<file path="src/rtl/pakout_gen.sv">
// NCH-channel req/ack packet source: per-channel address sweep, data counter, continuous or counted bursts.
// Arm to o_req is 2 cycles, min packet period is 3 cycles; a channel holds its fields in REQ until i_ack.
`timescale 1ns/1ps

`ifndef NS_ADDRESS_SIZE
`define NS_ADDRESS_SIZE 4
`endif
`ifndef NS_DATA_SIZE
`define NS_DATA_SIZE 8
`endif
`ifndef NS_REDUN_SIZE
`define NS_REDUN_SIZE 4
`endif

module pakout_gen #(
    parameter int NCH      = 2,
    parameter int MIN_ADDR = 1,
    parameter int MAX_ADDR = 3,
    parameter int ASZ      = `NS_ADDRESS_SIZE,
    parameter int DSZ      = `NS_DATA_SIZE,
    parameter int RSZ      = `NS_REDUN_SIZE,
    parameter int SRC_BASE = 3,
    parameter int INIT_DAT = 5,
    parameter int INIT_RED = 15,
    parameter int RED_MODE = 0,
    parameter int BW       = 16
) (
    input  logic               i_clk,
    input  logic               i_rst_n,
    input  logic               i_en,
    input  logic               i_start,
    input  logic [BW-1:0]      i_burst,
    output logic [NCH*ASZ-1:0] o_src,
    output logic [NCH*ASZ-1:0] o_dst,
    output logic [NCH*DSZ-1:0] o_dat,
    output logic [NCH*RSZ-1:0] o_red,
    output logic [NCH-1:0]     o_req,
    input  logic [NCH-1:0]     i_ack,
    output logic [NCH-1:0]     o_busy,
    output logic [NCH-1:0]     o_done
);

    typedef enum logic [1:0] {ST_IDLE, ST_LOAD, ST_REQ, ST_REL} state_e;

    localparam int WA = (ASZ > DSZ) ? ASZ : DSZ;
    localparam int WW = (WA > RSZ) ? WA : RSZ;
    localparam logic [ASZ-1:0] MIN_A = ASZ'(MIN_ADDR);
    localparam logic [ASZ-1:0] MAX_A = ASZ'(MAX_ADDR);
    localparam logic [RSZ-1:0] RED_C = RSZ'(INIT_RED);

    for (genvar k = 0; k < NCH; k++) begin : g_ch
        localparam logic [ASZ-1:0] SRC_K = ASZ'(SRC_BASE + k);
        localparam logic [DSZ-1:0] DAT_K = DSZ'(INIT_DAT + k);

        state_e         state_q;
        logic [ASZ-1:0] dst_q, dst_d;
        logic [DSZ-1:0] dat_q, cnt_q;
        logic [RSZ-1:0] red_q, red_d;
        logic [BW-1:0]  rem_q;
        logic           cont_q, first_q, req_q, done_q;

        // The sweep restarts at MIN_ADDR only for the very first packet after reset, not on every arm.
        always_comb begin
            dst_d = MIN_A;
            if (!first_q && (dst_q < MAX_A)) begin
                dst_d = dst_q + ASZ'(1);
            end
            red_d = RED_C;
            if (RED_MODE != 0) begin
                red_d = RSZ'(WW'(cnt_q) ^ WW'(dst_d) ^ WW'(SRC_K));
            end
        end

        always_ff @(posedge i_clk or negedge i_rst_n) begin
            if (!i_rst_n) begin
                state_q <= ST_IDLE;
                dst_q   <= MIN_A;
                dat_q   <= DAT_K;
                cnt_q   <= DAT_K;
                red_q   <= RED_C;
                rem_q   <= '0;
                cont_q  <= 1'b0;
                first_q <= 1'b1;
                req_q   <= 1'b0;
                done_q  <= 1'b0;
            end else begin
                done_q <= 1'b0;
                case (state_q)
                    ST_IDLE: begin
                        if (i_en && i_start) begin
                            rem_q   <= i_burst;
                            cont_q  <= (i_burst == '0);
                            state_q <= ST_LOAD;
                        end
                    end
                    ST_LOAD: begin
                        // Wait out a stale ack from the previous handshake before raising req.
                        if (!i_ack[k]) begin
                            dst_q   <= dst_d;
                            dat_q   <= cnt_q;
                            cnt_q   <= cnt_q + DSZ'(1);
                            red_q   <= red_d;
                            first_q <= 1'b0;
                            req_q   <= 1'b1;
                            state_q <= ST_REQ;
                        end
                    end
                    ST_REQ: begin
                        if (i_ack[k]) begin
                            req_q <= 1'b0;
                            if (!cont_q) begin
                                rem_q <= rem_q - BW'(1);
                            end
                            state_q <= ST_REL;
                        end
                    end
                    ST_REL: begin
                        if (!i_ack[k]) begin
                            if (!cont_q && (rem_q == '0)) begin
                                done_q  <= 1'b1;
                                state_q <= ST_IDLE;
                            end else if (!i_en) begin
                                state_q <= ST_IDLE;
                            end else begin
                                state_q <= ST_LOAD;
                            end
                        end
                    end
                    default: state_q <= ST_IDLE;
                endcase
            end
        end

        assign o_src[k*ASZ +: ASZ] = SRC_K;
        assign o_dst[k*ASZ +: ASZ] = dst_q;
        assign o_dat[k*DSZ +: DSZ] = dat_q;
        assign o_red[k*RSZ +: RSZ] = red_q;
        assign o_req[k]            = req_q;
        assign o_done[k]           = done_q;
        assign o_busy[k]           = (state_q != ST_IDLE);
    end

endmodule

</file>
<file path="config.mk">
export PLATFORM = ihp-sg13g2
export DESIGN_NAME = pakout_gen
export DESIGN_NICKNAME = d
export VERILOG_FILES = /design/src/rtl/pakout_gen.sv
export SDC_FILE = /design/constraint.sdc
export NUM_CORES = 1
export LEC_CHECK = 0
export ABC_CLOCK_PERIOD_IN_PS = 3100
export BUFFER_PORTS_ARGS = -buffer_cell sg13g2_buf_2
export CELL_PAD_IN_SITES_DETAIL_PLACEMENT = 0
export CELL_PAD_IN_SITES_GLOBAL_PLACEMENT = 1
export CORE_MARGIN = 22
export CORE_UTILIZATION = 30
export CTS_CLUSTER_DIAMETER = 60
export DETAILED_ROUTE_END_ITERATION = 16
export PLACE_DENSITY_LB_ADDON = 0.1
export SYNTH_ARGS = -nofsm -noshare
export SYNTH_HDL_FRONTEND = slang
export SYNTH_SLANG_ARGS = --single-unit
</file>
<file path="constraint.sdc">
create_clock -name i_clk -period 3.1 [get_ports i_clk]
set_input_delay 0.62 -clock i_clk [delete_from_list [all_inputs] [get_ports i_clk]]
set_output_delay 0.62 -clock i_clk [all_outputs]
set_load 0.01 [all_outputs]
</file>
Word-level counts from Yosys, hierarchy flattened. Index checks and enable logic that the tools add are counted.

Memory bits (read-only): 0. Bits in writable memories: 0. Bits in latches: 0. Memories: 0. Logic and storage cells: 107. Flip-flop bits (word level): 84. Bits of input ports: 22.

Eq/ne operators: 16. Add/sub/neg operators: 6. Bitwise gates (word level): 2. Multipliers: 0. Reduce and logical (&&, ||, !) cells: 30. Shift operators: 0. Div/mod/pow operators: 0. Order comparisons: 2. Mux-type cells: 33.

Operators with widths (number): $mux W16 (5); $pmux W16 S2 (2); $logic_not A16 Y1 (3); $sub A16 B1 Y16 const B (2); $ne A2 B2 Y1 const B (10); $add A8 B1 Y8 const B (2); $mux W2 (8); $pmux W2 S4 (2); $reduce_and A4 Y1 (4); $mux W1 (12); $reduce_bool A2 Y1 (6); $add A4 B1 Y4 const B (2); $eq A2 B2 Y1 const B (4); $lt A4 B2 Y1 const B (2); $mux W4 (2); $reduce_and A2 Y1 (4); $reduce_and A3 Y1 (2); $logic_and A1 B1 Y1 (5); $eq A2 B1 Y1 const B (2); $logic_not A1 Y1 (4); $logic_not A2 Y1 (2); $pmux W1 S2 (2); $not A1 Y1 (2).

Longest topological paths before layout. Gate-level depths: netlist of the first run.

Word-level depth: 5. Mapped depth: 7.

Least setup slack after synthesis of the first run. Ideal clock, no wire load.

Path type: input-to-reg. From: input i_en. To: register g_ch[1].rem_q[4]. Stages on the path: 7. Required time: 2.971 ns. Buffers on the path: 3. Setup slack: 1.596 ns. Data arrival time: 1.375 ns. Cell sequence: buf_1 nand3b_1 a21oi_1 buf_1 buf_1 o21ai_1 a22oi_1.

Word-level cells in the longest chain between the ends: 3.

Ends and longest elaborated chain: start, declared (RTL line 30) `input logic i_en,`; $logic_and A1 B1 Y1 (RTL line 90) `if (i_en && i_start) begin`; $ne A2 B2 Y1 (no line); $reduce_and A4 Y1 (no line); end signal, assigned (RTL line 91) `rem_q <= i_burst;`; end signal, assigned (RTL line 112) `rem_q <= rem_q - BW'(1);`; end, declared (RTL line 59) `logic [BW-1:0] rem_q;`.

No other way between the ends. A chain may end at the register's enable or synchronous reset.

Worst setup path after layout of the first run.
From: register g_ch[1].rem_q[0]. To: register g_ch[1].done_q.

Word-level cells in the longest chain between the ends: 5.

Ends and longest elaborated chain: $logic_not A16 Y1 (RTL line 119) `if (!cont_q && (rem_q == '0)) begin`; $logic_and A1 B1 Y1 (RTL line 119); $mux W1 (RTL line 119); $mux W1 (RTL line 118) `if (!i_ack[k]) begin`; $mux W1 (RTL line 88) `case (state_q)`; end signal, assigned (RTL line 85) `done_q <= 1'b0;`; end signal, assigned (RTL line 87) `done_q <= 1'b0;`; end signal, assigned (RTL line 120) `done_q <= 1'b1;`; end, declared (RTL line 60) `logic cont_q, first_q, req_q, done_q;`.

No other way between the ends.

==> impl_metrics.toml, run 1 <==
[outcome]
status = "complete, but fails checks"
violations = "fanout limit"

[cts]
insertion_delay_ns = 0.29
cts_buffer_depth = 2
numCtsBuffers = 17
postCtsSetupRepairBufs = 0
postCtsHoldBufs = 0
root_buffer = "buf_8"
cts_tree = "done"
cts.clk_slew.worst_paths_ns = 0.03
cts-htree-levels = 4
cts.sinks = 80
cts_resized = 0

[routing]
drtPass1Iterations = 4
drc = 0
wl_metal4_um = 97
metal2_length_mm = 8.626
viasPerCell = 6.376
dr_wl_metal3_mm = 7.367
wire_per_inst_um = 29.10
ant_nets = 0
totalWireLength_mm = 16.09
drtIter0Drc = 123
vias = 3526

[global_routing]
grt_max_degree = 17
grt_usage_pct = 5.237
grt_pass1_vias = 3784
gr-total-overflow = 0
antenna_found_initial = 0
grt_pass1_wl_mm = 25.02

[power_and_ir_drop]
p_clk_share_pct = 25.8
swShare_pct = 26.80
pwr-share-seq_pct = 51.2
p_int_uw = 3128
p_leak_uw = 1.091
power_density_nw_per_um2 = 475.3
p_sw_uw = 1145
p_comb_share_pct = 23.0
peakVddDrop_mv = 9.403

[critical_path]
r2r-start = "g_ch[1].rem_q[0]$_DFFE_PN0P_"
crit_start = "g_ch[1].rem_q[0]$_DFFE_PN0P_"
required_ns = 3.27
worstPathCellList = "nor4_2, nand4_1, buf_1, nor4_2, and3_1"
crit_top_cell = "nor4_2"
r2r_cells = 5
r2r_slack_ns = 1.51
critPathSlowestCell = "nor4_2"
path_max_fanout = 8
startpoint_type = "flip-flop"
r2r-end = "g_ch[1].done_q$_DFF_PN0_"
criticalPathCategory = "flip-flop to flip-flop"
worstPathArrival_ns = 1.76
slowest_delay_ns = 0.41
cp-end-kind = "flip-flop"

[cells_and_area]
drive_gt1_share_pct = 12.48
n_fill_cell = 1653
register_area_um2 = 3919
syn2layout_area_growth_pct = 13.83
layout.nets = 577
fin_area_um2 = 8992
final_cell_mix = "80 x dfrbpq_1, 56 x o21ai_1, 47 x buf_2, 40 x buf_1, 34 x inv_1"
antenna_cells = 0
multi_input_area_um2 = 3277
mostFrequentLayoutCell = "dfrbpq_1"

[yosys]
post_synth_and_or_nand_nor_area_fraction_pct = 21.66
synth_ff_type = "dfrbpq_1"
synth_cell_types = 32
yosysSeqAreaShare_pct = 49.62
synth.largest_area_cell = "dfrbpq_1"
synth_seq_cells = 80
synthTopCellsByArea = "dfrbpq_1 50%, o21ai_1 6.4%, buf_1 5.1%, a22oi_1 3.3%, nand3_1 3.1%"
yosys_warnings = 1
avgSynthCellArea_um2 = 16.02
synthesis.area_um2 = 7900
synth_compound_area_share_pct = 13.70
synth_comb_area_leader = "simple AND/OR/NAND/NOR gates"
synthCells = 493
muxShareOfSynthArea_pct = 2.986
synth_top_area_share_pct = 49.62
synth_xor_area_share_pct = 3.124

[floorplanning]
die_y_um = 206.3
die-width_um = 206.3
coreArea_um2 = 25680
initial_core_util_pct = 30.76
dieArea_um2 = 42550
placementRows = 42
num_io_pins = 68
tap-cell-count = 0

[placed_design]
dp_hpwl_mm = 12.47
port_buffers = 47
dpl_cell_area_um2 = 8243
gp_congestion = 0.5114

[sta]
drv_fanout = 1
slew_viol_final = 0
max-slew-margin-rel_pct = 81.19
post-route-min-period_ns = 1.593
fmax_ghz = 0.6276
setup_viol = 0
finalClockSkew_ns = 0.003169
rsz0062_at_grt = "no"
worstMarginPinSlew_ns = 0.4716
hold_violations = 0
min_period_over_period_pct = 51.40
totalNegativeSetupSlack_ns = 0

[min_path]
min_path_type = "flip-flop to flip-flop"
whs_endpoint = "g_ch[0].cnt_q[7]$_DFFE_PN0P_"
min_path_cells = 1
worstHoldStart = "g_ch[0].cnt_q[7]$_DFFE_PN0P_"

[flow_run]
drv_cap = 0
[registers in the layout (all words and copies together) (netlist names)]
register,count
g_ch.cnt_q,16
g_ch.cont_q,2
g_ch.dat_q,16
g_ch.done_q,2
g_ch.dst_q,4
g_ch.first_q,2
g_ch.rem_q,32
g_ch.req_q,2
g_ch.state_q,4
[through the flow]
step / worst slack (ns) / instances / hold slack [ns] / utilization [%] / total power, µW
floorplan: 1.596 / 511 / 0.2556 / - / 2890
global placement: 1.338 / 536 / 0.2666 / 32.10 / 3200
detailed placement: 1.335 / 536 / 0.2710 / 32.10 / 3195
CTS: 1.526 / 553 / 0.2788 / 35.01 / 4316
global route: 1.401 / 553 / 0.2862 / 35.01 / 4515
finish: 1.507 / 553 / 0.2727 / 35.01 / 4274
[cell families (layout without fill, tap and decap cells)]
kind of cell           after synthesis  after routing
AND/OR/NAND/NOR                    176            176
AO/OA/AOI/OAI                      109            109
buffers and inverters               96            138
flip-flops                          80             80
multiplexers                        13             13
XOR/XNOR                            17             17
other                                2             20
[worst max-delay path by stage]
stage                     depth (start not counted)                            end  slack [ns]
final                                             5       g_ch[1].done_q$_DFF_PN0_        1.51
after global routing                              5       g_ch[1].done_q$_DFF_PN0_        1.40
after CTS                                         5       g_ch[1].done_q$_DFF_PN0_        1.53
after detailed placement                          7  g_ch[0].rem_q[10]$_DFFE_PN0P_        1.34
after global placement                            7  g_ch[0].rem_q[10]$_DFFE_PN0P_        1.34
after floorplan                                   7   g_ch[1].rem_q[4]$_DFFE_PN0P_        1.60
[layout make-up]
type                    count  area share, %
clock buffers              17          8.333
inverters                  34          2.058
multi-input cells         315          36.44
flip-flops and latches     80          43.58
tie cells                  20          1.614
repair buffers             87          7.970
[routing by layer]
metal   share of wire, %  track usage (%)  vias up
Metal1                 -                -     1873
Metal2                54            12.70     1622
Metal3                46            8.680       31
Metal4              0.60                0        0
Metal5                 0                0        -
[Yosys cell counts (2+ instances only)]
master / n
nand2b_1: 10
or2_1: 2
a22oi_1: 24
a21oi_1: 16
and2_1: 14
a21o_1: 11
or4_1: 6
dfrbpq_1: 80
nor3_1: 17
and3_1: 6
xnor2_1: 11
nand4_1: 16
nand2_1: 22
nor4_2: 4
inv_1: 34
buf_1: 55
nand3_1: 27
buf_2: 5
o21ai_1: 56
nor2_1: 25
nor4_1: 16
nor2b_1: 2
xor2_1: 6
a221oi_1: 2
nand3b_1: 7
mux2_1: 13
[power groups by stage]
stage | registers [µW] | clock network (µW) | logic [µW]
6_report | 2190 | 1100 | 983
5_1_grt | 2240 | 1160 | 1110
2_1_floorplan | 2110 | 0 | 783
4_1_cts | 2200 | 1130 | 993
3_5_place_dp | 2210 | 0 | 987
3_3_place_gp | 2210 | 0 | 992
[critical path, delay by kind of cell (launching register included)]
family | cells | cell delay, ns
simple gates | 4 | 1.05
flops | 1 | 0.23
buf+inv | 1 | 0.19
No activity file was read; power rests on OpenSTA's default activity.
==> run 2, diff against run 1 <==
--- a/config.mk
+++ b/config.mk
@@ -5,7 +5,8 @@
 export SDC_FILE = /design/constraint.sdc
 export NUM_CORES = 1
 export LEC_CHECK = 0
-export ABC_CLOCK_PERIOD_IN_PS = 3100
+export ABC_AREA = 1
+export ABC_CLOCK_PERIOD_IN_PS = 1600
 export BUFFER_PORTS_ARGS = -buffer_cell sg13g2_buf_2
 export CELL_PAD_IN_SITES_DETAIL_PLACEMENT = 0
 export CELL_PAD_IN_SITES_GLOBAL_PLACEMENT = 1
==> constraint.sdc (replaced) <==
create_clock -name i_clk -period 1.6 [get_ports i_clk]
set_input_delay 0.32 -clock i_clk [delete_from_list [all_inputs] [get_ports i_clk]]
set_output_delay 0.32 -clock i_clk [all_outputs]
set_load 0.01 [all_outputs]
==> impl_metrics.toml, run 2 <==
[cts]
cts.clk_slew.worst_paths_ns = 0.03
root_buffer = "buf_8"
cts-htree-levels = 4
insertion_delay_ns = 0.30
cts_tree = "done"
cts.sinks = 80
numCtsBuffers = 17
cts_buffer_depth = 2
postCtsHoldBufs = 0

[floorplanning]
num_io_pins = 68
initial_core_util_pct = 30.35
die_y_um = 200.4
tap-cell-count = 0
coreArea_um2 = 24180
die-width_um = 200.4
dieArea_um2 = 40160
placementRows = 41

[cells_and_area]
largest_reg_flops = 32
syn2layout_area_growth_pct = 21.41
layout.nets = 621
largest_registers = "g_ch.rem_q: 32 flops, g_ch.cnt_q: 16 flops, g_ch.dat_q: 16 flops"
multi_input_area_um2 = 2723
mostFrequentLayoutCell = "inv_1"
register_area_um2 = 3925
antenna_cells = 0
final_cell_mix = "78 x inv_1, 77 x dfrbpq_1, 62 x nand2_1, 59 x buf_1, 54 x o21ai_1"
regMostFlops = "g_ch.rem_q"
n_fill_cell = 1593
drive_gt1_share_pct = 15.75

[sta]
whs_ns = 0.1789
drv_fanout = 1
min_period_over_period_pct = 96.22
rsz0062_at_grt = "yes"
worstMarginPinSlew_ns = 0.2571
slew_viol_final = 0
setup_viol = 0
fmax_ghz = 0.6495
max-slew-margin-rel_pct = 89.74
post-route-min-period_ns = 1.540
hold_violations = 0
finalClockSkew_ns = 0.009304

[min_path]
min_path_cells = 2
whs_endpoint = "g_ch[1].done_q$_DFF_PN0_"
worstHoldStart = "i_ack[1]"
min_path_type = "input pin to flip-flop"

[critical_path]
worstPathCellList = "nor2_2, nand4_1, nor3_2, nand3_1, nor3_2, nand3_1, nor3_2, nand3_1, nor4_2"
cp_top_family = "simple AND/OR/NAND/NOR gates"
critPathSlowestCell = "dfrbpq_2"
criticalPathCategory = "flip-flop to flip-flop"
path_max_fanout = 4
worstPathArrival_ns = 1.70
cp-end-kind = "flip-flop"
crit_buf_inv = 0
required_ns = 1.76
slowest_delay_ns = 0.18
r2r_cells = 9
r2r-start = "g_ch[1].rem_q[1]$_DFFE_PN0P_"
startpoint_type = "flip-flop"
r2r-end = "g_ch[1].done_q$_DFF_PN0_"
r2r_slack_ns = 0.06

[power_and_ir_drop]
total_power_uw = 8361
p_leak_uw = 0.9938
peakVddDrop_mv = 24.84
power_density_nw_per_um2 = 938.5

[flow_run]
drv_cap = 0

[yosys]
avgSynthCellArea_um2 = 15.10
synth_ff_type = "dfrbpq_1"
yosys_warnings = 1
synthesis.area_um2 = 7337
yosysSeqAreaShare_pct = 53.41
synthTopCellsByArea = "dfrbpq_1 53%, o21ai_1 6.7%, nand2_1 6.2%, inv_1 5.9%, a21oi_1 4.2%"
synthTopCellsByCount = "80 x dfrbpq_1, 80 x inv_1, 63 x nand2_1"
synthCells = 486
synth_cell_types = 28
synth_top_area_share_pct = 53.41
synth_seq_cells = 80
synth.largest_area_cell = "dfrbpq_1"

[placed_design]
gp_congestion = 0.5218
port_buffers = 47
dp_hpwl_mm = 11.38

[global_routing]
grt_max_degree = 17
antenna_found_initial = 0
gr-total-overflow = 0
grt_pass1_wl_mm = 22.63
grt_pass1_vias = 3643
grt_usage_pct = 5.077

[routing]
drc = 0
wire_per_inst_um = 23.98
vias = 3319
viasPerCell = 5.559
drtPass1Iterations = 4
ant_nets = 0
totalWireLength_mm = 14.32
drtIter0Drc = 114

[outcome]
status = "complete, but fails checks"
violations = "fanout limit"
[run 2: power by group]
| part | total (µW) | internal (µW) | switching [µW] |
|---|---|---|---|
| Clock | 2140 | 1490 | 640 |
| Sequential | 4210 | 3890 | 317 |
| Combinational | 2020 | 804 | 1220 |
| Total | 8360 | 6190 | 2170 |
[run 2: kinds of logic after synthesis]
logic type      count (synthesis)  share of synthesized area [%]
compound gates                102                          13.15
xor+xnor                       19                          3.759
buf+inv                       116                          9.496
flops                          80                          53.41
mux                             3                         0.7419
other cells                     2                         0.1978
simple gates                  164                          19.24
[run 2: worst max-delay path by stage]
stage / start / to / slack (ns) / depth (start not counted)
6_report: g_ch[1].rem_q[1]$_DFFE_PN0P_ / g_ch[1].done_q$_DFF_PN0_ / 0.06 / 9
5_1_grt: g_ch[1].rem_q[0]$_DFFE_PN0P_ / g_ch[1].done_q$_DFF_PN0_ / -0.12 / 9
4_1_cts: g_ch[0].rem_q[0]$_DFFE_PN0P_ / g_ch[0].state_q[0]$_DFFE_PN0P_ / 0.08 / 10
3_5_place_dp: i_ack[0] / g_ch[0].cnt_q[7]$_DFFE_PN0P_ / 0.09 / 12
3_3_place_gp: g_ch[0].rem_q[0]$_DFFE_PN0P_ / g_ch[0].state_q[0]$_DFFE_PN0P_ / 0.1 / 10
2_1_floorplan: i_ack[0] / g_ch[0].cnt_q[7]$_DFFE_PN0P_ / 0.22 / 11
[run 2: area by class of cell]
class,instances,share of cell area [%]
flip-flops and latches,80,44.05
multi-input cells,288,30.57
repair buffers,111,10.33
clock buffers,17,8.411
inverters,81,5.010
tie cells,20,1.629
[run 2: what timing repair did]
action / in CTS / in global routing
gates resized for setup: 0 / 8
setup endpoints to repair: 0 / 5
setup buffers: 0 / 15
[run 2: stage by stage]
| step | utilization (%) | instance area (µm²) | setup WS [ns] | std cells | TNS (ns) |
|---|---|---|---|---|---|
| finish | 36.85 | 8909 | 0.06044 | 597 | 0 |
| global route | 36.85 | 8909 | -0.1199 | 597 | -0.4741 |
| CTS | 36.29 | 8774 | 0.08198 | 582 | 0 |
| global placement | 33.16 | 8018 | 0.09630 | 564 | 0 |
| detailed placement | 33.19 | 8025 | 0.08625 | 565 | 0 |
| floorplan | - | 7468 | 0.2226 | 504 | 0 |
[run 2: per-layer routing]
layer	up-vias	GRT usage [%]	routed length, µm
Metal5	-	0	1
Metal2	1482	11.89	7629
Metal4	2	0	50
Metal3	18	8.750	6634
Metal1	1817	-	-
